--- config.mk ---
export PLATFORM = asap7
export DESIGN_NAME = cell_link_loopback_tester
export DESIGN_NICKNAME = d
export VERILOG_FILES = /design/src/rtl/cell_loopback_pkg.sv /design/src/rtl/loopback_pattern_gen.sv /design/src/rtl/cell_link_loopback_tester.sv
export SDC_FILE = /design/constraint.sdc
export NUM_CORES = 1
export LEC_CHECK = 0
export BUFFER_PORTS_ARGS = -buffer_cell BUFx2_ASAP7_75t_R
export CAP_MARGIN = 20
export CORE_UTILIZATION = 40
export CORNER = TC
export DETAILED_ROUTE_END_ITERATION = 12
export SETUP_SLACK_MARGIN = 30.0
export SYNTH_ARGS = -nofsm -noshare
export SYNTH_HDL_FRONTEND = slang
export SYNTH_SLANG_ARGS = --single-unit
--- constraint.sdc ---
# times in ps, capacitances in fF
create_clock -name sysClk -period 1630 [get_ports sysClk]
set_clock_uncertainty 20 [all_clocks]
set_input_delay 244.5 -clock sysClk [delete_from_list [all_inputs] [get_ports sysClk]]
set_output_delay 244.5 -clock sysClk [all_outputs]
set_load 10 [all_outputs]
--- src/rtl/cell_loopback_pkg.sv ---
// ============================================================================
// cell_loopback_pkg : shared types and pattern math for the ring loopback tester
// Rev 1.0 -- CELL_LOOPBACK_PRBS_EN selects the LFSR pattern instead of +1
// ============================================================================
`default_nettype none

package cell_loopback_pkg;

  typedef enum logic [2:0] {
    ST_IDLE    = 3'd0,
    ST_SETTLE  = 3'd1,
    ST_SEND    = 3'd2,
    ST_WAIT_RX = 3'd3,
    ST_OPEN    = 3'd4
  } state_t;

  // x^32 + x^22 + x^2 + x + 1, left-shifting Galois form (x^32 term implicit)
  localparam logic [31:0] LFSR_POLY = 32'h0040_0007;

  function automatic logic [31:0] lfsr_step(input logic [31:0] cur);
    lfsr_step = {cur[30:0], 1'b0} ^ (cur[31] ? LFSR_POLY : 32'h0);
  endfunction

  function automatic logic [31:0] pattern_next(input logic [31:0] cur);
`ifdef CELL_LOOPBACK_PRBS_EN
    pattern_next = lfsr_step(cur);
`else
    pattern_next = cur + 32'd1;
`endif
  endfunction

  // The LFSR locks up at zero, so a zero seed is promoted to 1
  function automatic logic [31:0] pattern_seed(input logic [31:0] s);
`ifdef CELL_LOOPBACK_PRBS_EN
    pattern_seed = (s == 32'h0) ? 32'h1 : s;
`else
    pattern_seed = s;
`endif
  endfunction

endpackage

`default_nettype wire

--- src/rtl/loopback_pattern_gen.sv ---
// ============================================================================
// loopback_pattern_gen : holds the current pattern word; load seed or advance
// Rev 1.0
// ============================================================================
`default_nettype none

module loopback_pattern_gen
  import cell_loopback_pkg::*;
(
  input  logic        clk,
  input  logic        rst_n,
  input  logic        load,
  input  logic [31:0] seed,
  input  logic        advance,
  output logic [31:0] word
);

  always_ff @(posedge clk or negedge rst_n) begin
    if (!rst_n) begin
      word <= 32'h0;
    end else if (load) begin
      word <= pattern_seed(seed);
    end else if (advance) begin
      word <= pattern_next(word);
    end
  end

endmodule

`default_nettype wire

--- src/rtl/cell_link_loopback_tester.sv ---
// ============================================================================
// cell_link_loopback_tester : closes one ring loop, sends a pattern packet and
// checks the returning words. Rev 1.0 -- option macro: CELL_LOOPBACK_PRBS_EN
// ============================================================================
`default_nettype none

module cell_link_loopback_tester
  import cell_loopback_pkg::*;
#(
  parameter int LEN_WIDTH      = 8,
  parameter int SETTLE_CYCLES  = 4,
  parameter int TIMEOUT_CYCLES = 1024
) (
  input  logic                 sysClk,
  input  logic                 sysReset_n,
  input  logic                 start,
  input  logic                 ring_select,
  input  logic [LEN_WIDTH-1:0] packet_len,
  input  logic [31:0]          seed,
  output logic                 close_loop_ccw,
  output logic                 close_loop_cw,
  output logic [31:0]          ccw_tx_tdata,
  output logic                 ccw_tx_tlast,
  output logic                 ccw_tx_tvalid,
  output logic [31:0]          cw_tx_tdata,
  output logic                 cw_tx_tlast,
  output logic                 cw_tx_tvalid,
  input  logic [31:0]          ccw_rx_tdata,
  input  logic                 ccw_rx_tlast,
  input  logic                 ccw_rx_tvalid,
  input  logic [31:0]          cw_rx_tdata,
  input  logic                 cw_rx_tlast,
  input  logic                 cw_rx_tvalid,
  output logic                 busy,
  output logic                 done,
  output logic                 pass,
  output logic                 timeout,
  output logic [15:0]          error_count,
  output logic                 cfg_error
);

  localparam int CNT_MAX = (SETTLE_CYCLES > TIMEOUT_CYCLES) ? SETTLE_CYCLES : TIMEOUT_CYCLES;
  localparam int CNT_W   = $clog2(CNT_MAX + 1);
  localparam logic [CNT_W-1:0]     SETTLE_LAST  = CNT_W'(SETTLE_CYCLES - 1);
  localparam logic [CNT_W-1:0]     TIMEOUT_LAST = CNT_W'(TIMEOUT_CYCLES - 1);
  localparam logic [CNT_W-1:0]     CNT_ONE      = CNT_W'(1);
  localparam logic [LEN_WIDTH-1:0] LEN_ONE      = LEN_WIDTH'(1);
  localparam logic [LEN_WIDTH:0]   IDX_ONE      = (LEN_WIDTH + 1)'(1);

  state_t               state, state_nx;
  logic                 ring, ring_nx;
  logic [LEN_WIDTH-1:0] len;
  logic [LEN_WIDTH:0]   len_ext, tx_idx;
  logic [LEN_WIDTH-1:0] rx_idx;
  logic                 rx_done, rx_done_nx;
  logic [CNT_W-1:0]     cnt;
  logic [31:0]          tx_word, exp_word, rx_data;
  logic                 accept, emit, tx_is_last, close_nx, timeout_hit;
  logic                 rx_valid, rx_last, beat, rx_got_last;
  logic [1:0]           err_inc;
  logic [16:0]          err_sum;

  assign accept  = start && (state == ST_IDLE) && (packet_len != '0);
  assign ring_nx = accept ? ring_select : ring;
  assign len_ext = {1'b0, len};

  assign rx_valid = ring ? cw_rx_tvalid : ccw_rx_tvalid;
  assign rx_last  = ring ? cw_rx_tlast  : ccw_rx_tlast;
  assign rx_data  = ring ? cw_rx_tdata  : ccw_rx_tdata;

  // RX is checked in both SEND and WAIT_RX so a zero-latency loop is caught
  assign beat        = rx_valid && ((state == ST_SEND) || (state == ST_WAIT_RX));
  assign rx_got_last = beat && !rx_done && rx_last;
  assign rx_done_nx  = rx_done || rx_got_last;

  assign emit = ((state == ST_SETTLE) && (cnt == SETTLE_LAST)) ||
                ((state == ST_SEND) && (tx_idx != len_ext));
  assign tx_is_last = (tx_idx == (len_ext - IDX_ONE));

  always_comb begin
    err_inc = 2'd0;
    if (beat) begin
      if (rx_done) begin
        err_inc = 2'd1;
      end else begin
        err_inc = 2'(rx_data != exp_word) + 2'(rx_last != (rx_idx == (len - LEN_ONE)));
      end
    end
  end

  assign err_sum = {1'b0, error_count} + 17'(err_inc);

  always_comb begin
    state_nx    = state;
    timeout_hit = 1'b0;
    case (state)
      ST_IDLE:    if (accept) state_nx = ST_SETTLE;
      ST_SETTLE:  if (cnt == SETTLE_LAST) state_nx = ST_SEND;
      // Skip WAIT_RX when tlast already came back so done lands two cycles after the last word
      ST_SEND:    if (tx_idx == len_ext) state_nx = rx_done_nx ? ST_OPEN : ST_WAIT_RX;
      ST_WAIT_RX: begin
        if (rx_done_nx) begin
          state_nx = ST_OPEN;
        end else if (cnt == TIMEOUT_LAST) begin
          state_nx    = ST_OPEN;
          timeout_hit = 1'b1;
        end
      end
      ST_OPEN:    state_nx = ST_IDLE;
      default:    state_nx = ST_IDLE;
    endcase
  end

  assign close_nx = (state_nx == ST_SETTLE) || (state_nx == ST_SEND) || (state_nx == ST_WAIT_RX);

  always_ff @(posedge sysClk or negedge sysReset_n) begin
    if (!sysReset_n) begin
      state   <= ST_IDLE;
      ring    <= 1'b0;
      len     <= '0;
      tx_idx  <= '0;
      rx_idx  <= '0;
      rx_done <= 1'b0;
      cnt     <= '0;
    end else begin
      state <= state_nx;
      if (state_nx != state) begin
        cnt <= '0;
      end else if ((state == ST_SETTLE) || (state == ST_WAIT_RX)) begin
        cnt <= cnt + CNT_ONE;
      end
      if (accept) begin
        ring    <= ring_select;
        len     <= packet_len;
        tx_idx  <= '0;
        rx_idx  <= '0;
        rx_done <= 1'b0;
      end else begin
        if (emit) tx_idx <= tx_idx + IDX_ONE;
        if (beat && !rx_done) rx_idx <= rx_idx + LEN_ONE;
        rx_done <= rx_done_nx;
      end
    end
  end

  always_ff @(posedge sysClk or negedge sysReset_n) begin
    if (!sysReset_n) begin
      busy           <= 1'b0;
      done           <= 1'b0;
      pass           <= 1'b0;
      timeout        <= 1'b0;
      error_count    <= 16'h0;
      cfg_error      <= 1'b0;
      close_loop_ccw <= 1'b0;
      close_loop_cw  <= 1'b0;
      ccw_tx_tdata   <= 32'h0;
      ccw_tx_tlast   <= 1'b0;
      ccw_tx_tvalid  <= 1'b0;
      cw_tx_tdata    <= 32'h0;
      cw_tx_tlast    <= 1'b0;
      cw_tx_tvalid   <= 1'b0;
    end else begin
      busy           <= (state_nx != ST_IDLE);
      done           <= (state == ST_OPEN);
      cfg_error      <= start && (state == ST_IDLE) && (packet_len == '0);
      close_loop_ccw <= close_nx && !ring_nx;
      close_loop_cw  <= close_nx && ring_nx;
      ccw_tx_tvalid  <= emit && !ring;
      ccw_tx_tlast   <= emit && !ring && tx_is_last;
      ccw_tx_tdata   <= (emit && !ring) ? tx_word : 32'h0;
      cw_tx_tvalid   <= emit && ring;
      cw_tx_tlast    <= emit && ring && tx_is_last;
      cw_tx_tdata    <= (emit && ring) ? tx_word : 32'h0;
      if (accept) begin
        error_count <= 16'h0;
        pass        <= 1'b0;
        timeout     <= 1'b0;
      end else begin
        if (beat) error_count <= err_sum[16] ? 16'hFFFF : err_sum[15:0];
        if (timeout_hit) timeout <= 1'b1;
        if (state == ST_OPEN) pass <= (error_count == 16'h0) && !timeout;
      end
    end
  end

  loopback_pattern_gen u_tx_gen (
    .clk     (sysClk),
    .rst_n   (sysReset_n),
    .load    (accept),
    .seed    (seed),
    .advance (emit),
    .word    (tx_word)
  );

  loopback_pattern_gen u_rx_gen (
    .clk     (sysClk),
    .rst_n   (sysReset_n),
    .load    (accept),
    .seed    (seed),
    .advance (beat && !rx_done),
    .word    (exp_word)
  );

endmodule

`default_nettype wire

==> results of run 1 <==
==> kinds of logic (layout without fill, tap and decap cells) <==
logic type / Yosys count / after routing / synth area share
and+or+nand+nor: 425 / 425 / 0.246
DFF: 196 / 196 / 0.469
AOI/OAI and AO/OA: 184 / 184 / 0.119
buffers and inverters: 176 / 355 / 0.0600
xor gates and xnor gates: 103 / 103 / 0.104
adders and majority gates: 1 / 1 / 0.00129
other: 1 / 196 / 0.000276
==> how the worst max path moves through the flow <==
stage                     start         endpoint  slack, ps  cells past startpoint
3_5_place_dp    ccw_rx_tdata[8]  error_count[10]        855                     17
6_report                   ring  error_count[10]        879                     17
2_1_floorplan  ccw_rx_tdata[13]   error_count[9]        914                     16
4_1_cts                    ring  error_count[10]        882                     17
5_1_grt                    ring   error_count[8]        849                     17
3_3_place_gp    ccw_rx_tdata[7]   error_count[8]        859                     17
==> worst max-delay path: stages (launching register included) <==
cell	delay (ps)
DFFASRHQNx1	55
BUFx3	46
INVx1	111
AO21x1	60
XOR2x2	39
AND4x1	31
AND4x1	34
NAND2x1	16
XOR2x2	31
AO21x1	26
NOR2x1	17
FAx1	30
OR3x1	40
OR2x2	34
OR3x1	47
NAND2x1	28
OR3x1	24
AND3x1	24
==> flip-flops by register name (all words and copies together), names as in the netlist, 3 cells and up <==
name	count
u_tx_gen.word	32
rx_idx	8
error_count	16
cnt	11
ccw_tx_tdata	32
tx_idx	9
len	8
cw_tx_tdata	32
state	3
u_rx_gen.word	32
==> layout by cell type, fill, tap and decap left out, types with 7 or more instances in the layout <==
| cell type | count |
|---|---|
| BUFx2 | 201 |
| DFFASRHQNx1 | 196 |
| TIEHIx1 | 196 |
| INVx1 | 115 |
| AO21x1 | 115 |
| NOR2x1 | 89 |
| XOR2x2 | 83 |
| AND3x1 | 72 |
| OR3x1 | 61 |
| AND2x2 | 58 |
| NAND2x1 | 38 |
| OR4x1 | 32 |
| OAI21x1 | 30 |
| OR2x2 | 29 |
| AND4x1 | 20 |
| XNOR2x2 | 20 |
| BUFx10 | 18 |
| OR5x1 | 13 |
| OA211x2 | 9 |
| AND5x1 | 7 |
| OA21x2 | 7 |
==> per-layer routing <==
metal,global-route usage,wire length [µm],up-vias
M5,0.0303,145,0
M7,0,0,-
M2,0.210,1370,5996
M4,0.0251,302,129
M1,-,-,4132
M3,0.176,1680,597
M6,0,0,0
==> layout make-up <==
cell class,count,area (µm²),share of cell area
clock buffer,20,3.95,0.0210
clock inverter,12,2.58,0.0137
inverter,115,5.03,0.0267
multi-input combinational,713,74.5,0.395
sequential,196,74.3,0.394
tap,146,4.26,0.0226
tie,196,8.57,0.0455
timing repair buffer,208,15.4,0.0814
==> through the flow <==
step | util | worst slack (ps) | power (µW) | cells | cell area (µm²)
2_1_floorplan | - | 914 | 442 | 1281 | 167
3_3_place_gp | 0.466 | 859 | 476 | 1574 | 182
3_5_place_dp | 0.466 | 855 | 477 | 1574 | 182
4_1_cts | 0.483 | 882 | 590 | 1606 | 189
5_1_grt | 0.483 | 849 | 608 | 1606 | 189
6_report | 0.483 | 879 | 587 | 1606 | 189
==> where the power goes <==
part,internal (µW),total [µW],switching (µW)
clock network,55.0,113,57.8
logic,134,259,124
registers,157,215,58.0
==> run summary, run 1 <==
The die covers 479 µm². The clock transition at the registers of the reported paths is 19 ps. By startpoint and endpoint, the worst setup path is classified as flop to flop. The path depth of the worst reg2reg path is 17. The total DRC errors in the routed layout came out at 0.

The top cell type's share of synthesized area is 0.469. The flip-flop and latch count after synthesis is 196. The number of global-route vias before repair was 10100. The type of the worst min-delay path is flop to flop.

Counting every sink on the clock net gives 196. The run finished, with violations left. The time the final worst path needs with I/O delays and setup came out at 751 ps. Data arrives at the worst endpoint at 798 ps.

The library cell with the largest summed area after synthesis is DFFASRHQNx1. For this run, the number of Yosys warnings is 1. The detail-routed via count per cell came out at 6.76.

The setup TNS after final layout came out at 0 ps. The number of setup violations in the final report is 0. The worst-skew pair later-pin latency is 90 ps. STA classifies the critical path startpoint as a flop. The power density of the placed cells came out at 3110 nW/µm².

The detailed router's first-iteration violation count is 233. Across every metal layer, demand over resource in global routing totals 0.0895. The reported leakage power came out at 0.127 µW. The hold buffer count at cts is 0. Setup repair after global routing left no endpoint under its margin.

The width of the die is 21.9 µm. In the post-synthesis netlist, the cell with the most instances is DFFASRHQNx1. The final hold violation count came out at 0. The count of pins over their slew limit came out at 54. In the synthesized netlist the dominant register cell turns out to be DFFASRHQNx1. For hold timing, the worst endpoint is timeout. The maximum vdd drop came out at 0.925 mV. Entering global routing, the biggest net connects 112 pins. The total wirelength of the detailed-routed design is 3500 µm. Counting flops with an async set or reset pin after synthesis yields a share of 1.00.

STA classifies the critical path endpoint as a flop. Counting every instance in the synthesized netlist gives 1086. The layout overhead on the synthesized area is 19.1%.

The share of the cycle needed by the critical path after routing came out at 0.460. The number of diodes added for antenna fixing came out at 0. The final hold slack is 44.3 ps. The final route contains 10900 vias. Fill cells in the final layout number 2105. The remaining antenna violation count after routing came out at 0. The register area share after synthesis came out at 0.469. The cell row count came out at 73. The net count of the finished layout came out at 1560.

The wire length of the first global-routing pass came out at 5430 µm. The data required time of the critical path is 1677 ps. Summing every instance area after synthesis gives 158 µm². The number of buffers between clock root and the deepest sink is 2. The maximum clock rate is 1330 MHz. The remaining global-route overflow came out at 0. The cell sitting at the root of the clock tree is a BUFx4. The worst hold path stage count came out at 1. The I/O pin count came out at 203. The distinct cell type count after synthesis is 34. The initial utilization of the core area, before any placement, comes to 0.405. The die boundary height is 21.9 µm.

The slew at the pin with the worst max-slew slack came out at 377 ps. The maximum fanout along the worst path is 36. The detailed placement HPWL is 2640 µm. The count of maximum capacitance violations is 0. The endpoint of the lowest-slack register-to-register path is error_count[10]. The area of the core came out at 391 µm².

The share of post-route cells with drive strength above 1 is 0.308. The launching point of the worst reg2reg path is ring. The maximum level of the CTS H-tree is 4.

The congestion estimate from routability-driven global placement came to 0.558. The start point of the worst hold path is timeout. The per-instance average area after synthesis came out at 0.146 µm².

The number of buffers added by the clock tree synthesis step came out at 17. TritonCTS built the clock tree. Yosys attributes the largest share of cell area to DFFASRHQNx1 47%, XOR2x2 8.4%, AO21x1 6.4%, NOR2x1 4.9%, AND3x1 4.0%. The iteration count of the initial detailed-routing pass is 4. The worst register-to-register path has a setup slack of 879 ps. Dividing the detail-routed wire length by the instance count gives 2.18 µm.

The number of gates resized after CTS came out at 0. Post-CTS timing repair inserted 0 buffers for setup. Sorting the synthesized cells by how often they occur yields 196 x DFFASRHQNx1, 115 x AO21x1, 115 x INVx1. The final reports fail on max-slew violations. The number of buffers added on ports came out at 202. The headroom to the max-slew limit is -0.177.
No activity file was read; power rests on OpenSTA's default activity.
==> run 2: changes to the inputs <==
==> constraint.sdc (replaced) <==
# times in ps, capacitances in fF
create_clock -name sysClk -period 620 [get_ports sysClk]
set_clock_uncertainty 20 [all_clocks]
set_input_delay 93 -clock sysClk [delete_from_list [all_inputs] [get_ports sysClk]]
set_output_delay 93 -clock sysClk [all_outputs]
set_load 10 [all_outputs]
==> run 2 against run 1 <==
Net effect:
- the run now ends clean
- global-route usage is 0.30 points higher
- first-iteration DRC count is 11% higher
- critical path depth is 1 lower
- cell area is 3.0% higher
- routed wire length is 4.1% higher
- critical path type unchanged
- critical endpoint is now error_count[9]
- largest cell class unchanged
- highest routed layer unchanged
==> run summary, run 2 (synthesis gave the netlist of run 1 again) <==
The flow ran to the end, and the final reports show no timing, DRC or antenna violations. The type of the worst setup path is flop to flop. After routing the design area is 194 µm². The number of setup violations in the final report is 0. STA classifies the critical path endpoint as a flop. The layout overhead on the synthesized area came out at 22.6%.

The pin count of the biggest net entering global routing is 134. The family with the most delay on the worst path is simple AND/OR/NAND/NOR gates. The number of diodes added for antenna fixing is 0. The starting density of the core came out at 0.405. For hold timing, the worst endpoint is len[1]. The path depth of the worst reg2reg path is 16. The time the final worst path needs with I/O delays and setup is 596 ps. After the first detailed-routing iteration, the DRC count stood at 258.

After detailed routing, the total wire length is 3650 µm. The area of the core is 391 µm². The global-route usage over all layers came out at 0.0925. After detailed routing, the number of remaining DRC violations is 0. The maximum fanout along the worst path is 6. The worst stage delay on the critical path is 77 ps. The worst slack at placement is 5.37 ps.

Setup repair after global routing could not meet its margin everywhere. Setup slack closes at 24.4 ps. The start point of the worst hold path is packet_len[1]. The count of maximum capacitance violations came out at 0. The clock tree root driver cell is BUFx4. The remaining global-route overflow came out at 0.

The post-detailed-placement cell area is 185 µm². The maximum level of the CTS H-tree came out at 4. The die boundary height came out at 21.9 µm. The clock transition at the registers of the reported paths is 19 ps. At the end of the flow, the number of nets in the layout was 1606. The die outline area is 479 µm². Summed over all failing endpoints, the final setup total negative slack is 0 ps.

The power density of the placed cells came out at 8280 nW/µm². The iteration count of the initial detailed-routing pass came out at 4. The maximum vdd drop is 2.42 mV. The worst hold path stage count is 2. The slack of the worst reg-to-reg path is 24 ps. The final weighted congestion of routability-driven global placement is 0.551. The slew at the pin with the worst max-slew slack is 235 ps. The endpoint of the lowest-slack register-to-register path is error_count[9].

The I/O pin count came out at 203. Clock latency on the worst-skew pair, taken at its later pin, is 93 ps. The via total after detailed routing is 11200. For this design, the sink count on the clock tree is 196. The share of the cycle needed by the critical path after routing came out at 0.961. Summing internal, switching and leakage power gives 1610 µW. For this design, the slowest cell found on the critical path is DFFASRHQNx1. The data arrival at the endpoint of the critical path came out at 645 ps. STA classifies the critical path startpoint as a flop. The worst pin sits at a relative slew slack of 0.266. The number of buffers and inverters on the critical path came out at 0.

The number of global-route vias before repair came to 10400. The CTS tree is done. Using the TritonRoute via totals, the vias-per-cell ratio works out to 6.76. Leaving out fill and tap cells, the most frequent cell in the layout is BUFx2.

The count of pins over their slew limit came to 0. The type of the worst min-delay path is input pin to flop. The average detailed-routed wire length per instance is 2.21 µm. The share of post-route cells with drive strength above 1 is 0.332. The initialized floorplan defines 73 standard-cell rows. The top cell types in the final layout, fill and taps aside, are 209 x BUFx2, 196 x DFFASRHQNx1, 196 x TIEHIx1. In this run the tool buffered the top-level ports with 202 buffer cells. The remaining antenna violation count after routing came out at 0. In this design, the critical path's most frequently occurring cell is OR3x1. The maximum clock rate is 1680 MHz.

The detailed placement HPWL came out at 2700 µm. The data required time of the critical path came out at 670 ps. The wire length of the first global-routing pass is 5570 µm. The number of buffers added by the clock tree synthesis step came out at 17. The reported leakage power came out at 0.136 µW. The width of the die is 21.9 µm.

The worst register-to-register path begins at len[1]. The signal on the critical path passes through AND4x2, XNOR2x2, OA211x2, OR3x1, OR3x1, NAND2x1, XOR2x2, AO21x1, NOR2x1, FAx1, OR3x1, OR2x2, OR2x2, NOR2x2, AO31x2, AO221x1. The final hold violation count is 0. The filler cell count in the final layout came out at 2088. In this run the deepest clock path goes through 2 buffers.
## run 2: worst max path at each step
stage,from,slack (ps),cells past startpoint,to
6_report,len[1],24,16,error_count[9]
5_1_grt,len[1],7,16,error_count[9]
4_1_cts,len[1],20,16,error_count[9]
3_5_place_dp,len[1],5,16,error_count[9]
3_3_place_gp,ring,12,17,error_count[9]
2_1_floorplan,len[2],19,17,error_count[11]
## run 2: area by class of cell
class / instances / area, µm² / area share
well taps: 146 / 4.26 / 0.0219
inverters: 115 / 5.06 / 0.0261
clock inverters: 14 / 3.35 / 0.0173
tie cells: 196 / 8.57 / 0.0442
multi-input cells: 713 / 74.8 / 0.385
flip-flops and latches: 196 / 74.3 / 0.383
clock buffers: 18 / 3.54 / 0.0183
repair buffers: 254 / 20.2 / 0.104
## run 2: timing repair
item	4_1_cts	5_1_grt
endpoints found under the hold margin	12	7
cloned	2	0
setup buffers	8	4
setup endpoints to repair	16	16
pin swaps	17	10
hold buffers	4	4
resized for setup	12	0
## run 2: metrics by stage
stage | util | hold WS (ps) | std cells
6_report | 0.497 | 6.41 | 1652
5_1_grt | 0.497 | 0.124 | 1652
4_1_cts | 0.495 | 0.790 | 1644
3_5_place_dp | 0.473 | 47.2 | 1598
3_3_place_gp | 0.473 | 47.3 | 1598
2_1_floorplan | - | 39.6 | 1281
## run 2: per-layer routing
layer	GRT usage	wire length (µm)	share of wire
M3	0.183	1760	0.48
M7	0	0	0
M5	0.0321	156	0.043
M4	0.0282	301	0.083
M6	0	0	0
M2	0.211	1430	0.39
## run 2: report_power, final
part	total, µW	switching, µW	internal (µW)
Combinational	749	353	396
Sequential	556	144	412
Clock	302	165	137
